<file path="config.mk">
export PLATFORM = ihp-sg13g2
export DESIGN_NAME = bit_ser_add_ctrl_flat
export DESIGN_NICKNAME = d
export VERILOG_FILES = /design/src/rtl/bit_ser_add_ctrl_if.sv /design/src/rtl/bit_ser_add_ctrl.sv /design/src/flat_wrapper.sv
export SDC_FILE = /design/constraint.sdc
export NUM_CORES = 1
export LEC_CHECK = 0
export ABC_AREA = 1
export ABC_CLOCK_PERIOD_IN_PS = 1150
export BUFFER_PORTS_ARGS = -buffer_cell sg13g2_buf_1
export CAP_MARGIN = 10
export CORE_MARGIN = 22
export CORE_UTILIZATION = 34
export DETAILED_ROUTE_END_ITERATION = 10
export GPL_TIMING_DRIVEN = 0
export HOLD_SLACK_MARGIN = 0.02
export PLACE_DENSITY = 0.52
export SYNTH_ARGS = -nofsm -noshare
export SYNTH_HDL_FRONTEND = slang
export SYNTH_SLANG_ARGS = --single-unit
</file>
<file path="constraint.sdc">
create_clock -name clk -period 1.15 [get_ports clk]
set_input_delay 0.1725 -clock clk [delete_from_list [all_inputs] [get_ports clk]]
set_output_delay 0.1725 -clock clk [all_outputs]
set_load 0.01 [all_outputs]
</file>
<file path="src/rtl/bit_ser_add_ctrl_if.sv">
// rtl/bit_ser_add_ctrl_if.sv - operand/result handshake bundle for the bit-serial adder sequencer
`timescale 1ns/1ps

interface bit_ser_add_ctrl_if #(
    parameter int WIDTH = 8
) ();
    logic             in_valid;
    logic             in_ready;
    logic [WIDTH-1:0] op_a;
    logic [WIDTH-1:0] op_b;
    logic             out_valid;
    logic             out_ready;
    logic [WIDTH:0]   result;

    // Requester / consumer side
    modport master (
        output in_valid,
        input  in_ready,
        output op_a,
        output op_b,
        input  out_valid,
        output out_ready,
        input  result
    );

    // Sequencer side
    modport slave (
        input  in_valid,
        output in_ready,
        input  op_a,
        input  op_b,
        output out_valid,
        input  out_ready,
        output result
    );
endinterface

</file>
<file path="src/rtl/bit_ser_add_ctrl.sv">
// rtl/bit_ser_add_ctrl.sv - sequencer streaming parallel operands through an external bit-serial adder
`timescale 1ns/1ps

module bit_ser_add_ctrl #(
    parameter int WIDTH = 8
) (
    input  logic                 clk,
    input  logic                 clr_n,
    bit_ser_add_ctrl_if.slave    bus,
    input  logic                 abort,
    output logic                 busy,
    output logic                 add_a,
    output logic                 add_b,
    output logic                 add_en,
    output logic                 add_clr_n,
    input  logic                 add_sum,
    input  logic                 add_cout
);
    localparam int CW = $clog2(WIDTH) + 1;

    typedef enum logic [1:0] {
        IDLE  = 2'd0,
        CLEAR = 2'd1,
        SHIFT = 2'd2,
        DONE  = 2'd3
    } state_t;

    state_t           state;
    logic [WIDTH-1:0] a_sh;
    logic [WIDTH-1:0] b_sh;
    // Sum bits gathered so far; the last sum bit goes straight into result.
    logic [WIDTH-2:0] sum_sh;
    logic [CW-1:0]    cnt;
    logic [WIDTH:0]   result_q;
    logic             in_ready_q;
    logic             out_valid_q;
    logic             busy_q;
    logic             add_en_q;
    logic             add_clr_n_q;

    assign bus.in_ready  = in_ready_q;
    assign bus.out_valid = out_valid_q;
    assign bus.result    = result_q;
    assign busy          = busy_q;
    assign add_en        = add_en_q;
    assign add_clr_n     = add_clr_n_q;
    // Serial bits are forced low whenever the adder is not enabled.
    assign add_a         = add_en_q & a_sh[0];
    assign add_b         = add_en_q & b_sh[0];

    // Sequencer FSM with all control outputs registered alongside the state.
    always_ff @(posedge clk or negedge clr_n) begin
        if (!clr_n) begin
            state       <= IDLE;
            a_sh        <= '0;
            b_sh        <= '0;
            sum_sh      <= '0;
            cnt         <= '0;
            result_q    <= '0;
            in_ready_q  <= 1'b1;
            out_valid_q <= 1'b0;
            busy_q      <= 1'b0;
            add_en_q    <= 1'b0;
            add_clr_n_q <= 1'b1;
        end else begin
            case (state)
                IDLE: begin
                    if (bus.in_valid) begin
                        a_sh        <= bus.op_a;
                        b_sh        <= bus.op_b;
                        cnt         <= '0;
                        state       <= CLEAR;
                        in_ready_q  <= 1'b0;
                        busy_q      <= 1'b1;
                        add_clr_n_q <= 1'b0;
                    end
                end
                CLEAR: begin
                    add_clr_n_q <= 1'b1;
                    if (abort) begin
                        state      <= IDLE;
                        in_ready_q <= 1'b1;
                        busy_q     <= 1'b0;
                    end else begin
                        state    <= SHIFT;
                        add_en_q <= 1'b1;
                    end
                end
                SHIFT: begin
                    if (abort) begin
                        state      <= IDLE;
                        in_ready_q <= 1'b1;
                        busy_q     <= 1'b0;
                        add_en_q   <= 1'b0;
                    end else begin
                        sum_sh <= (WIDTH-1)'({add_sum, sum_sh} >> 1);
                        a_sh   <= a_sh >> 1;
                        b_sh   <= b_sh >> 1;
                        cnt    <= cnt + 1'b1;
                        if (cnt == CW'(WIDTH - 1)) begin
                            result_q    <= {add_cout, add_sum, sum_sh};
                            state       <= DONE;
                            add_en_q    <= 1'b0;
                            busy_q      <= 1'b0;
                            out_valid_q <= 1'b1;
                        end
                    end
                end
                DONE: begin
                    if (bus.out_ready) begin
                        state       <= IDLE;
                        out_valid_q <= 1'b0;
                        in_ready_q  <= 1'b1;
                    end
                end
                default: begin
                    state <= IDLE;
                end
            endcase
        end
    end
endmodule

</file>
<file path="src/flat_wrapper.sv">
// flat-port wrapper written by rule: the top's interface ports become plain ports
module bit_ser_add_ctrl_flat 
#(
    parameter int WIDTH = 8
)
  (clk, clr_n, abort, busy, add_a, add_b, add_en, add_clr_n, add_sum, add_cout, bus_in_valid, bus_in_ready, bus_op_a, bus_op_b, bus_out_valid, bus_out_ready, bus_result);
  bit_ser_add_ctrl_if #(.WIDTH(WIDTH)) bus_i ();
  input  logic clk;
  input  logic clr_n;
  input  logic abort;
  output logic busy;
  output logic add_a;
  output logic add_b;
  output logic add_en;
  output logic add_clr_n;
  input  logic add_sum;
  input  logic add_cout;
  input wire logic [$bits(bus_i.in_valid)-1:0] bus_in_valid;
  output wire logic [$bits(bus_i.in_ready)-1:0] bus_in_ready;
  input wire logic [$bits(bus_i.op_a)-1:0] bus_op_a;
  input wire logic [$bits(bus_i.op_b)-1:0] bus_op_b;
  output wire logic [$bits(bus_i.out_valid)-1:0] bus_out_valid;
  input wire logic [$bits(bus_i.out_ready)-1:0] bus_out_ready;
  output wire logic [$bits(bus_i.result)-1:0] bus_result;
  assign bus_i.in_valid = bus_in_valid;
  assign bus_in_ready = bus_i.in_ready;
  assign bus_i.op_a = bus_op_a;
  assign bus_i.op_b = bus_op_b;
  assign bus_out_valid = bus_i.out_valid;
  assign bus_i.out_ready = bus_out_ready;
  assign bus_result = bus_i.result;
  bit_ser_add_ctrl #(.WIDTH(WIDTH)) u_core (.clk(clk), .clr_n(clr_n), .bus(bus_i), .abort(abort), .busy(busy), .add_a(add_a), .add_b(add_b), .add_en(add_en), .add_clr_n(add_clr_n), .add_sum(add_sum), .add_cout(add_cout));
endmodule
</file>
# Word-level counts from Yosys, hierarchy flattened
# Cells that the tools add are included.
classes:
  n_mux: 31
  n_reduce_logical: 16
  addsub: 1
  bitwise: 3
  n_eq_ne: 12
ops:
  columns: ["operator", "count"]
  rows:
  - ["$mux 8", 4]
  - ["$pmux 8 s2", 2]
  - ["$reduce_and 3->1", 5]
  - ["$mux 1", 11]
  - ["$mux 2", 5]
  - ["$ne 2x2->1 const B", 5]
  - ["$mux 4", 2]
  - ["$pmux 2 s4", 1]
  - ["$pmux 4 s2", 1]
  - ["$reduce_and 4->1", 2]
  - ["$reduce_bool 2->1", 4]
  - ["$pmux 1 s2", 3]
  - ["$pmux 1 s3", 2]
  - ["$add 4x1->4 const B", 1]
  - ["$eq 2x2->1 const B", 2]
  - ["$eq 4x3->1 const B", 1]
  - ["$ne 2x1->1 const B", 2]
  - ["$reduce_and 2->1", 2]
  - ["$ne 3x2->1 const B", 1]
  - ["$reduce_bool 3->1", 1]
  - ["$and 1x1->1", 2]
  - ["$eq 2x1->1 const B", 1]
  - ["$logic_not 2->1", 1]
  - ["$reduce_or 2->1", 1]
  - ["$not 1->1", 1]
word_totals:
  ff_bits: 43
  inputBits: 23
  elab_cells: 74
  output_inout_bits: 16

# Depth between registers and ports, before layout
# Gate-level depths: netlist of the first run.
depth:
  word_depth: 4
  depth_mapped: 8
  mapped_depth_nobuf: 7

# Worst setup path before layout of the first run
# No wires, ideal clock.
synth_timing:
  kind: "reg-to-reg"
  from: "reg u_core.state[1]"
  to: "reg u_core.result_q[0], in the netlist u_core.bus.result[0]"
  path_stages_with_launch: 7
  required_ns: 1.023
  period_less_slack_ns: 0.882
  path_buffers: 2
  t_arrival_ns: 0.755
  path_slack_ns: 0.268
  setup_ns: 0.127
  cell_sequence: "dfrbpq_1 nand2_2 nor2_2 buf_2 nand3_1 buf_4 o21ai_1"
synth_between:
  elab_chain_cells: 2
synth_lines:
  columns: ["element", "line_no", "rtl"]
  rows:
  - ["start, declared", "bit_ser_add_ctrl.sv:28", "state_t state;"]
  - ["start signal, assigned", "bit_ser_add_ctrl.sv:54", "state <= IDLE;"]
  - ["start signal, assigned", "bit_ser_add_ctrl.sv:72", "state <= CLEAR;"]
  - ["start signal, assigned", "bit_ser_add_ctrl.sv:81", "state <= IDLE;"]
  - ["$eq 2x2->1", "bit_ser_add_ctrl.sv:66", "case (state)"]
  - ["$reduce_and 3->1 (no line)", null, null]
  - ["end signal, assigned", "bit_ser_add_ctrl.sv:101", "result_q <= {add_cout, add_sum, sum_sh};"]
  - ["end, declared", "bit_ser_add_ctrl.sv:34", "logic [WIDTH:0] result_q;"]
# No other way between the ends.
# A chain may end at the register's enable or synchronous reset.

# Final worst setup path of the first run
layout_timing:
  from: "reg u_core.state[0]"
  to: "reg u_core.result_q[3], in the netlist u_core.bus.result[3]"
# The elaborated chain is that of the path after synthesis.

==> flow_summary.ini, run 1 <==
[run_status]
outcome = finished, final reports clean

[grt]
grt-ovfl-total = 0
first_global_vias = 1777
grt_max_degree = 9
grt_first_pass_wirelength_mm = 11.0
antenna_found_initial = 0
groute.usage.overall = 0.0466

[routing]
wl_metal4_um = 42
drt_wl_total_mm = 6.85
routed_via_density = 5.28
detail_route.wl_per_cell_um = 22.9
drt-metal2-wl_mm = 3.72
firstDrtPassIters = 4
vias = 1580
dr.first_iter.drc_count = 75
drtAntennaViolNets = 0
drc = 0
dr_wl_metal3_mm = 3.09

[job]
maxCapViolations = 0

[setup_path]
crit_path_start_kind = flop
slowest_delay_ps = 210
crit_type = reg2reg
critical_path.endpoint_type = flop
worstPathRequired_ps = 1250
path_cells = inv_4 > nand2_2 > nor2_2 > buf_2 > buf_8 > nand3_1 > buf_4 > buf_16 > o21ai_1
arrival_ps = 1170
cp_slowest_cell = dfrbpq_2
crit_fanout = 8

[final_layout]
num_antenna_cells = 0
area_growth_pct = 20.6
final_util = 0.427
final_layout_size_suffix_gt1_frac = 0.114
nets = 319

[power_and_ir_drop]
p_sw_mw = 1.20
leakage_nw = 372
p_int_mw = 3.54
p_sw_frac = 0.254
vdd_drop_max_v = 0.00623
pwr-share-comb = 0.237
p_seq_frac = 0.626
clkPwrFrac = 0.137
power-per-cell-area_nw_per_um2 = 1120
p_total_mw = 4.75

[floorplanning]
core_um2 = 9950
die_x_um = 146
die-area_um2 = 21300
fp.dieH_um = 146
start_util = 0.354
pin_count = 39
tap_cells = 0
row_count = 26

[yosys]
syn_inst = 220
seq_area_frac_synth = 0.598
syn_avg_cell_area_um2 = 16.0
yosysTopAreaCell = dfrbpq_1
synth_area_um2 = 3520
synth.distinct_cells = 17
synth_nets = 243
synth.area.top_cells = dfrbpq_1, o21ai_1, nand2_1
ys_ff_latch = 43
ys_warn_count = 1
synth_top_area_share = 0.598

[clock_tree]
cts_made_buffers = 9
clock-root-buffer = buf_4
cts_max_path_buffers = 2
clk_pin_slew_ps = 50
cts_tree = built
cts.htree.levels = 3
clock_latency_ps = 230
cts.sinks = 43

[worst_hold_path]
worstHoldPathType = in2reg

[timing]
setup_viol = 0
fin_crit_sh = 0.935
setup_ws_ps = 75.0
slew_headroom = 0.897
rsz0062_at_grt = yes
tns_ps = 0
final_max_slew_viol_count = 0
timing.final.crit_period_ps = 1080
hold_viol_final = 0
worst_pin_slew_ps = 259
drv_fanout = 0
clock.fmax_ghz = 0.930
skew_ps = 2.97

[placement]
place_congestion = 0.495
io_buffers = 38
pre_cts_ws_ps = -221
place_hpwl_mm = 5.15
[sequential cells by signal, indices dropped and copies added, names as in the netlist]
name and cells:
u_core.bus.result 9, u_core.a_sh 8, u_core.b_sh 8, u_core.sum_sh 7
u_core.cnt 4, u_core.state 2, u_core.add_clr_n 1, u_core.add_en 1
u_core.bus.in_ready 1, u_core.bus.out_valid 1, u_core.busy 1
[layout by cell type, fill, tap and decap left out, drive strengths merged]
cell and count:
buf 84, nand2 54, o21ai 46, dfrbpq 43, inv 32, nand2b 14
nor2 11, a21oi 7, nand3 5, nor2b 1, nor3 1, a22oi 1
[power by group through the flow]
stage	Clock (mW)	Sequential (mW)	Combinational (mW)
floorplan	0	2.95	0.698
finish	0.650	2.97	1.13
detailed placement	0	2.99	1.05
global route	0.733	3.00	1.30
CTS	0.677	2.96	1.09
global placement	0	2.98	0.997
[stage by stage]
stage	cell area (µm²)	instances	hold slack, ps
3_5_place_dp	3930	276	277
3_3_place_gp	3800	258	274
6_report	4250	299	103
4_1_cts	4140	292	90.5
5_1_grt	4250	299	85.8
2_1_floorplan	3520	220	251
[cell type report]
type                            instances  area (µm²)
Clock buffer                            9         131
Fill cell                             644        5710
Inverter                               27         152
Timing Repair Buffer                   65         555
Sequential cell                        43        2110
Multi-Input combinational cell        140        1170
Buffer                                 10        98.0
Clock inverter                          5        27.2
[final timing paths]
kind,slack [ps],startpoint,to,cells past startpoint
worst max register to register,70,u_core.state[0],u_core.bus.result[3],9
worst min-delay path,100,bus_out_ready,u_core.bus.out_valid,2
min in group asynchronous,250,clr_n,u_core.bus.result[8],2
worst min register to register,290,u_core.sum_sh[4],u_core.sum_sh[3],2
max in group asynchronous,340,clr_n,u_core.cnt[3],4
worst max-delay path,70,u_core.state[0],u_core.bus.result[3],9
[layer usage]
layer	vias to the layer above	track usage	share of wire
Metal4	0	0	0.0061
Metal3	11	0.0766	0.45
Metal2	678	0.114	0.54
Metal1	891	-	-
Metal5	-	0	0
[synth_stat cells]
library cell	instances
inv_2	1
nand2_2	2
nand3_1	5
nor2b_1	1
inv_1	26
nand2_1	52
a22oi_1	1
dfrbpq_1	43
nor3_1	1
nand2b_1	14
buf_4	2
buf_2	6
nor2_2	2
o21ai_1	46
a21oi_1	7
buf_1	2
nor2_1	9
[worst max-delay path, delay by kind of cell, from the launching register on]
family | cells | cell delay [ps]
flops | 1 | 210
compound gates | 1 | 90
buf+inv | 5 | 410
simple gates | 3 | 240
[kinds of logic (layout without fill, tap and decap cells)]
kind of cell,Yosys count,after routing,share of synthesized area
DFF,43,43,0.598
AOI/OAI and AO/OA,54,54,0.140
and+or+nand+nor,86,86,0.192
buffers and inverters,37,116,0.0701
[timing repair]
item	in CTS	in global routing
setup endpoints to repair	30	26
pin swaps	2	4
gates resized for setup	13	8
hold buffers	0	0
setup buffers	2	7
endpoints found under the hold margin	0	0
(Power assumes the default switching activity.)
==> run 2: changes to the inputs <==
--- a/config.mk
+++ b/config.mk
@@ -5,16 +5,15 @@
 export SDC_FILE = /design/constraint.sdc
 export NUM_CORES = 1
 export LEC_CHECK = 0
-export ABC_AREA = 1
 export ABC_CLOCK_PERIOD_IN_PS = 1150
 export BUFFER_PORTS_ARGS = -buffer_cell sg13g2_buf_1
 export CAP_MARGIN = 10
 export CORE_MARGIN = 22
-export CORE_UTILIZATION = 34
+export CORE_UTILIZATION = 55
 export DETAILED_ROUTE_END_ITERATION = 10
 export GPL_TIMING_DRIVEN = 0
 export HOLD_SLACK_MARGIN = 0.02
-export PLACE_DENSITY = 0.52
+export PLACE_DENSITY = 0.79
 export SYNTH_ARGS = -nofsm -noshare
 export SYNTH_HDL_FRONTEND = slang
 export SYNTH_SLANG_ARGS = --single-unit
==> flow_summary.ini, run 2 <==
[grt]
groute.usage.overall = 0.0580
first_global_vias = 1471
grt-ovfl-total = 0
grt_first_pass_wirelength_mm = 9.94
antenna_found_initial = 0
grt_max_degree = 9

[timing]
setup_ws_ps = 37.3
fin_crit_sh = 0.968
rsz0062_at_grt = yes
setup_viol = 0
timing.final.crit_period_ps = 1110
clock.fmax_ghz = 0.899
tns_ps = 0
slew_headroom = 0.904
hold_viol_final = 0
drv_fanout = 0
final_max_slew_viol_count = 0
worst_pin_slew_ps = 240
skew_ps = 3.00

[final_layout]
largest_register_ffs = 9
layout_commonest_cell = buf_1
final_cell_mix = buf_1, mux2_1, dfrbpq_1, inv_1, buf_4
area_growth_pct = 16.9
final_layout_size_suffix_gt1_frac = 0.116
nets = 245
fillers = 300
num_antenna_cells = 0

[worst_hold_path]
worstHoldPathType = in2reg

[yosys]
ys_warn_count = 1
synth_area_um2 = 3580
yosysTopAreaCell = dfrbpq_1
syn_inst = 155
seq_area_frac_synth = 0.588
synth.distinct_cells = 24
synth_top_area_share = 0.588
yosys-top-cells-count = dfrbpq_1, mux2_1, o21ai_1
ys_ff_latch = 43
synth.area.top_cells = dfrbpq_1, mux2_1, o21ai_1
synth_nets = 178
syn_avg_cell_area_um2 = 23.1
synthFlopType = dfrbpq_1

[routing]
detail_route.wl_per_cell_um = 28.4
wl_metal4_um = 79
drt-metal2-wl_mm = 3.61
drc = 0
routed_via_density = 6.16
firstDrtPassIters = 4
dr_wl_metal3_mm = 2.69
vias = 1386
drt_wl_total_mm = 6.39
drtAntennaViolNets = 0
dr.first_iter.drc_count = 66

[setup_path]
path_cells = nand2b_2 > buf_4 > buf_8 > buf_8 > buf_4 > mux2_1 > mux2_1
crit_fanout = 8
worst_path_dominant_cell_family = buffers and inverters
arrival_ps = 1220
worstPathRequired_ps = 1260
crit_path_start_kind = flop
critical_path.endpoint_type = flop
cp_slowest_cell = dfrbpq_2
crit_type = reg2reg
slowest_delay_ps = 200
r2r_slack_ps = 40
crit_buf_inv = 4

[clock_tree]
cts_made_buffers = 9
clk_pin_slew_ps = 50
cts_max_path_buffers = 2
holdBufCountCts = 0
clock-root-buffer = buf_4
clock_latency_ps = 220
cts.sinks = 43
cts_tree = built
cts.htree.levels = 3

[power_and_ir_drop]
power-per-cell-area_nw_per_um2 = 1170
vdd_drop_max_v = 0.0124
p_total_mw = 4.90
leakage_nw = 162

[floorplanning]
row_count = 21
die_x_um = 125
tap_cells = 0
start_util = 0.563
die-area_um2 = 15600
fp.dieH_um = 125
core_um2 = 6360
pin_count = 39

[job]
maxCapViolations = 0

[placement]
pre_cts_ws_ps = -311
place_hpwl_mm = 4.96
io_buffers = 38
place_congestion = 0.514

[run_status]
outcome = finished, final reports clean
-- run 2: worst paths after layout --
kind                                   from              endpoint  cells after the start
max                         u_core.state[0]        u_core.a_sh[4]                      7
min                                add_cout  u_core.bus.result[8]                      2
max reg2reg                 u_core.state[0]        u_core.a_sh[4]                      7
min reg2reg                u_core.add_clr_n      u_core.add_clr_n                      2
max in group asynchronous             clr_n        u_core.a_sh[3]                      3
min in group asynchronous             clr_n         u_core.add_en                      2
-- run 2: kinds of logic after synthesis --
kind of cell    count (synthesis)  share of synthesized area
mux                            45                      0.229
flops                          43                      0.588
simple gates                   30                     0.0760
compound gates                 21                     0.0592
buf+inv                        15                     0.0441
xor+xnor                        1                    0.00405
-- run 2: repair_timing --
action / CTS / global route
hold endpoints to repair: 0 / 0
setup buffers: 3 / 0
endpoints found under the setup margin: 27 / 17
pin swaps: 3 / 1
gates resized for setup: 7 / 4
-- run 2: stage by stage --
stage | utilization | area, µm² | cells | hold slack [ps]
after floorplan | - | 3580 | 155 | 270
after global placement | 0.607 | 3860 | 193 | 283
after detailed placement | 0.624 | 3970 | 208 | 291
after CTS | 0.657 | 4180 | 225 | 147
after global routing | 0.658 | 4190 | 225 | 142
final | 0.658 | 4190 | 225 | 153
-- run 2: area by class of cell --
class,count,area [µm²],share of cell area
sequential,43,2110,0.504
multi-input combinational,97,1320,0.316
timing repair buffer,56,439,0.105
clock buffer,9,131,0.0312
buffer,7,114,0.0273
inverter,8,43.5,0.0104
clock inverter,5,27.2,0.00650
-- run 2: layer usage --
layer	vias to the layer above	global-route usage	share of wire
Metal5	-	0	0
Metal4	0	0	0.012
Metal3	21	0.0867	0.42
Metal2	652	0.154	0.57
Metal1	713	-	-
-- run 2: power breakdown --
group	internal, mW	switching [mW]
Clock	0.300	0.329
Sequential	2.75	0.216
Combinational	0.747	0.553
Total	3.80	1.10
==> run 3: changes to the inputs <==
--- a/config.mk
+++ b/config.mk
@@ -14,6 +14,7 @@
 export GPL_TIMING_DRIVEN = 0
 export HOLD_SLACK_MARGIN = 0.02
 export PLACE_DENSITY = 0.79
+export REMOVE_ABC_BUFFERS = 1
 export SYNTH_ARGS = -nofsm -noshare
 export SYNTH_HDL_FRONTEND = slang
 export SYNTH_SLANG_ARGS = --single-unit
==> flow_summary.ini, run 3 (synthesis results as in run 2) <==
[power_and_ir_drop]
power-per-cell-area_nw_per_um2 = 1170
leakage_nw = 167
p_total_mw = 4.89
vdd_drop_max_v = 0.00643

[clock_tree]
cts_tree = built
cts.htree.levels = 3
holdBufCountCts = 0
cts_made_buffers = 9
clk_pin_slew_ps = 40
clock-root-buffer = buf_4
cts_max_path_buffers = 2
cts.sinks = 43
clock_latency_ps = 230

[floorplanning]
die-area_um2 = 15600
fp.dieH_um = 125
row_count = 21
pin_count = 39
die_x_um = 125
start_util = 0.563
core_um2 = 6360
tap_cells = 0

[routing]
drtAntennaViolNets = 0
vias = 1322
firstDrtPassIters = 4
dr.first_iter.drc_count = 76
routed_via_density = 5.90
drc = 0
detail_route.wl_per_cell_um = 26.7
drt_wl_total_mm = 5.97

[setup_path]
critical_path.endpoint_type = flop
ff2ff_path_depth = 7
cp_slowest_cell = dfrbpq_2
arrival_ps = 1230
crit_path_start_kind = flop
crit_fanout = 5
path_cells = buf_8 > nand2b_1 > buf_8 > buf_16 > nor4_2 > buf_2 > mux2_1
crit_path_frequent_cell = buf_8
r2r_slack_ps = 20
reg2reg_to = u_core.bus.result[3]
slowest_delay_ps = 200
critPathLaunch = u_core.state[1]
crit_type = reg2reg
worstPathRequired_ps = 1260
timing.rr.start = u_core.state[1]

[final_layout]
area_growth_pct = 16.6
largest_register_ffs = 9
nets = 244
layout_commonest_cell = buf_1
final_cell_mix = buf_1, mux2_1, dfrbpq_1, inv_1, buf_4
num_antenna_cells = 0
final_layout_size_suffix_gt1_frac = 0.0982
design_area_um2 = 4180

[timing]
hold_viol_final = 0
setup_viol = 0
skew_ps = 5.16
rsz0062_at_grt = yes
drv_fanout = 0
final_max_slew_viol_count = 0
clock.fmax_ghz = 0.889
slew_headroom = 0.906
fin_crit_sh = 0.979
timing.final.crit_period_ps = 1130
holdWs_ps = 150
worst_pin_slew_ps = 237

[placement]
io_buffers = 38
place_hpwl_mm = 4.54
dpl_cell_area_um2 = 3890
place_congestion = 0.515

[worst_hold_path]
hold_depth = 2
holdCritStartpoint = add_sum
worstHoldPathType = in2reg
min_to = u_core.bus.result[7]

[grt]
first_global_vias = 1441
antenna_found_initial = 0
grt_max_degree = 9
groute.usage.overall = 0.0557
grt_first_pass_wirelength_mm = 9.42
grt-ovfl-total = 0

[run_status]
outcome = finished, final reports clean

[job]
maxCapViolations = 0
## run 3: cell count changes in the layout (fill, tap and decap cells not counted)
cell / change
buf_1: +2
buf_16: +1
buf_4: -3
buf_8: -1
nand2b_1: +1
nand2b_2: -1
## run 3: layer usage
metal | up-vias | wire, µm | track usage
Metal3 | 20 | 2540 | 0.0849
Metal1 | 716 | - | -
Metal2 | 586 | 3340 | 0.145
Metal4 | 0 | 83 | 0.000304
Metal5 | - | 0 | 0
## run 3: area by class of cell
| type | instances | area (µm²) |
|---|---|---|
| multi-input cells | 97 | 1320 |
| clock inverters | 5 | 27.2 |
| clock buffers | 9 | 131 |
| flip-flops and latches | 43 | 2110 |
| repair buffers | 62 | 546 |
| inverters | 8 | 43.5 |
| fillers | 286 | 2190 |
## run 3: worst max path at each step
stage | endpoint | cells after the start
6_report | u_core.bus.result[3] | 7
5_1_grt | u_core.bus.result[3] | 7
4_1_cts | u_core.bus.result[3] | 7
3_5_place_dp | u_core.bus.result[8] | 7
3_3_place_gp | u_core.bus.result[8] | 3
2_1_floorplan | u_core.bus.result[0] | 3
## run 3: metrics by stage
stage               setup TNS (ps)  instances  worst slack (ps)  utilization
floorplan                    -9740        148              -588            -
global placement            -30710        186              -985        0.589
detailed placement           -7890        206              -423        0.611
CTS                              0        222              7.97        0.656
global route                 -65.0        224             -20.8        0.656
finish                           0        224              24.5        0.656
## run 3: timing repair
action,4_1_cts,5_1_grt
setup endpoints to repair,34,8
setup buffers,2,3
pin swaps,1,0
gates resized for setup,19,0
gates cloned,0,0
## run 3: critical path: cells and delay by family, from the launching register on
kind / cells / cell delay, ps
muxes: 1 / 170
buffers and inverters: 4 / 420
DFF: 1 / 200
and+or+nand+nor: 2 / 230
## run 3: power by group
| part | total (mW) | switching [mW] | internal [mW] |
|---|---|---|---|
| logic | 1.30 | 0.543 | 0.761 |
| clock network | 0.621 | 0.320 | 0.300 |
| registers | 2.96 | 0.207 | 2.75 |
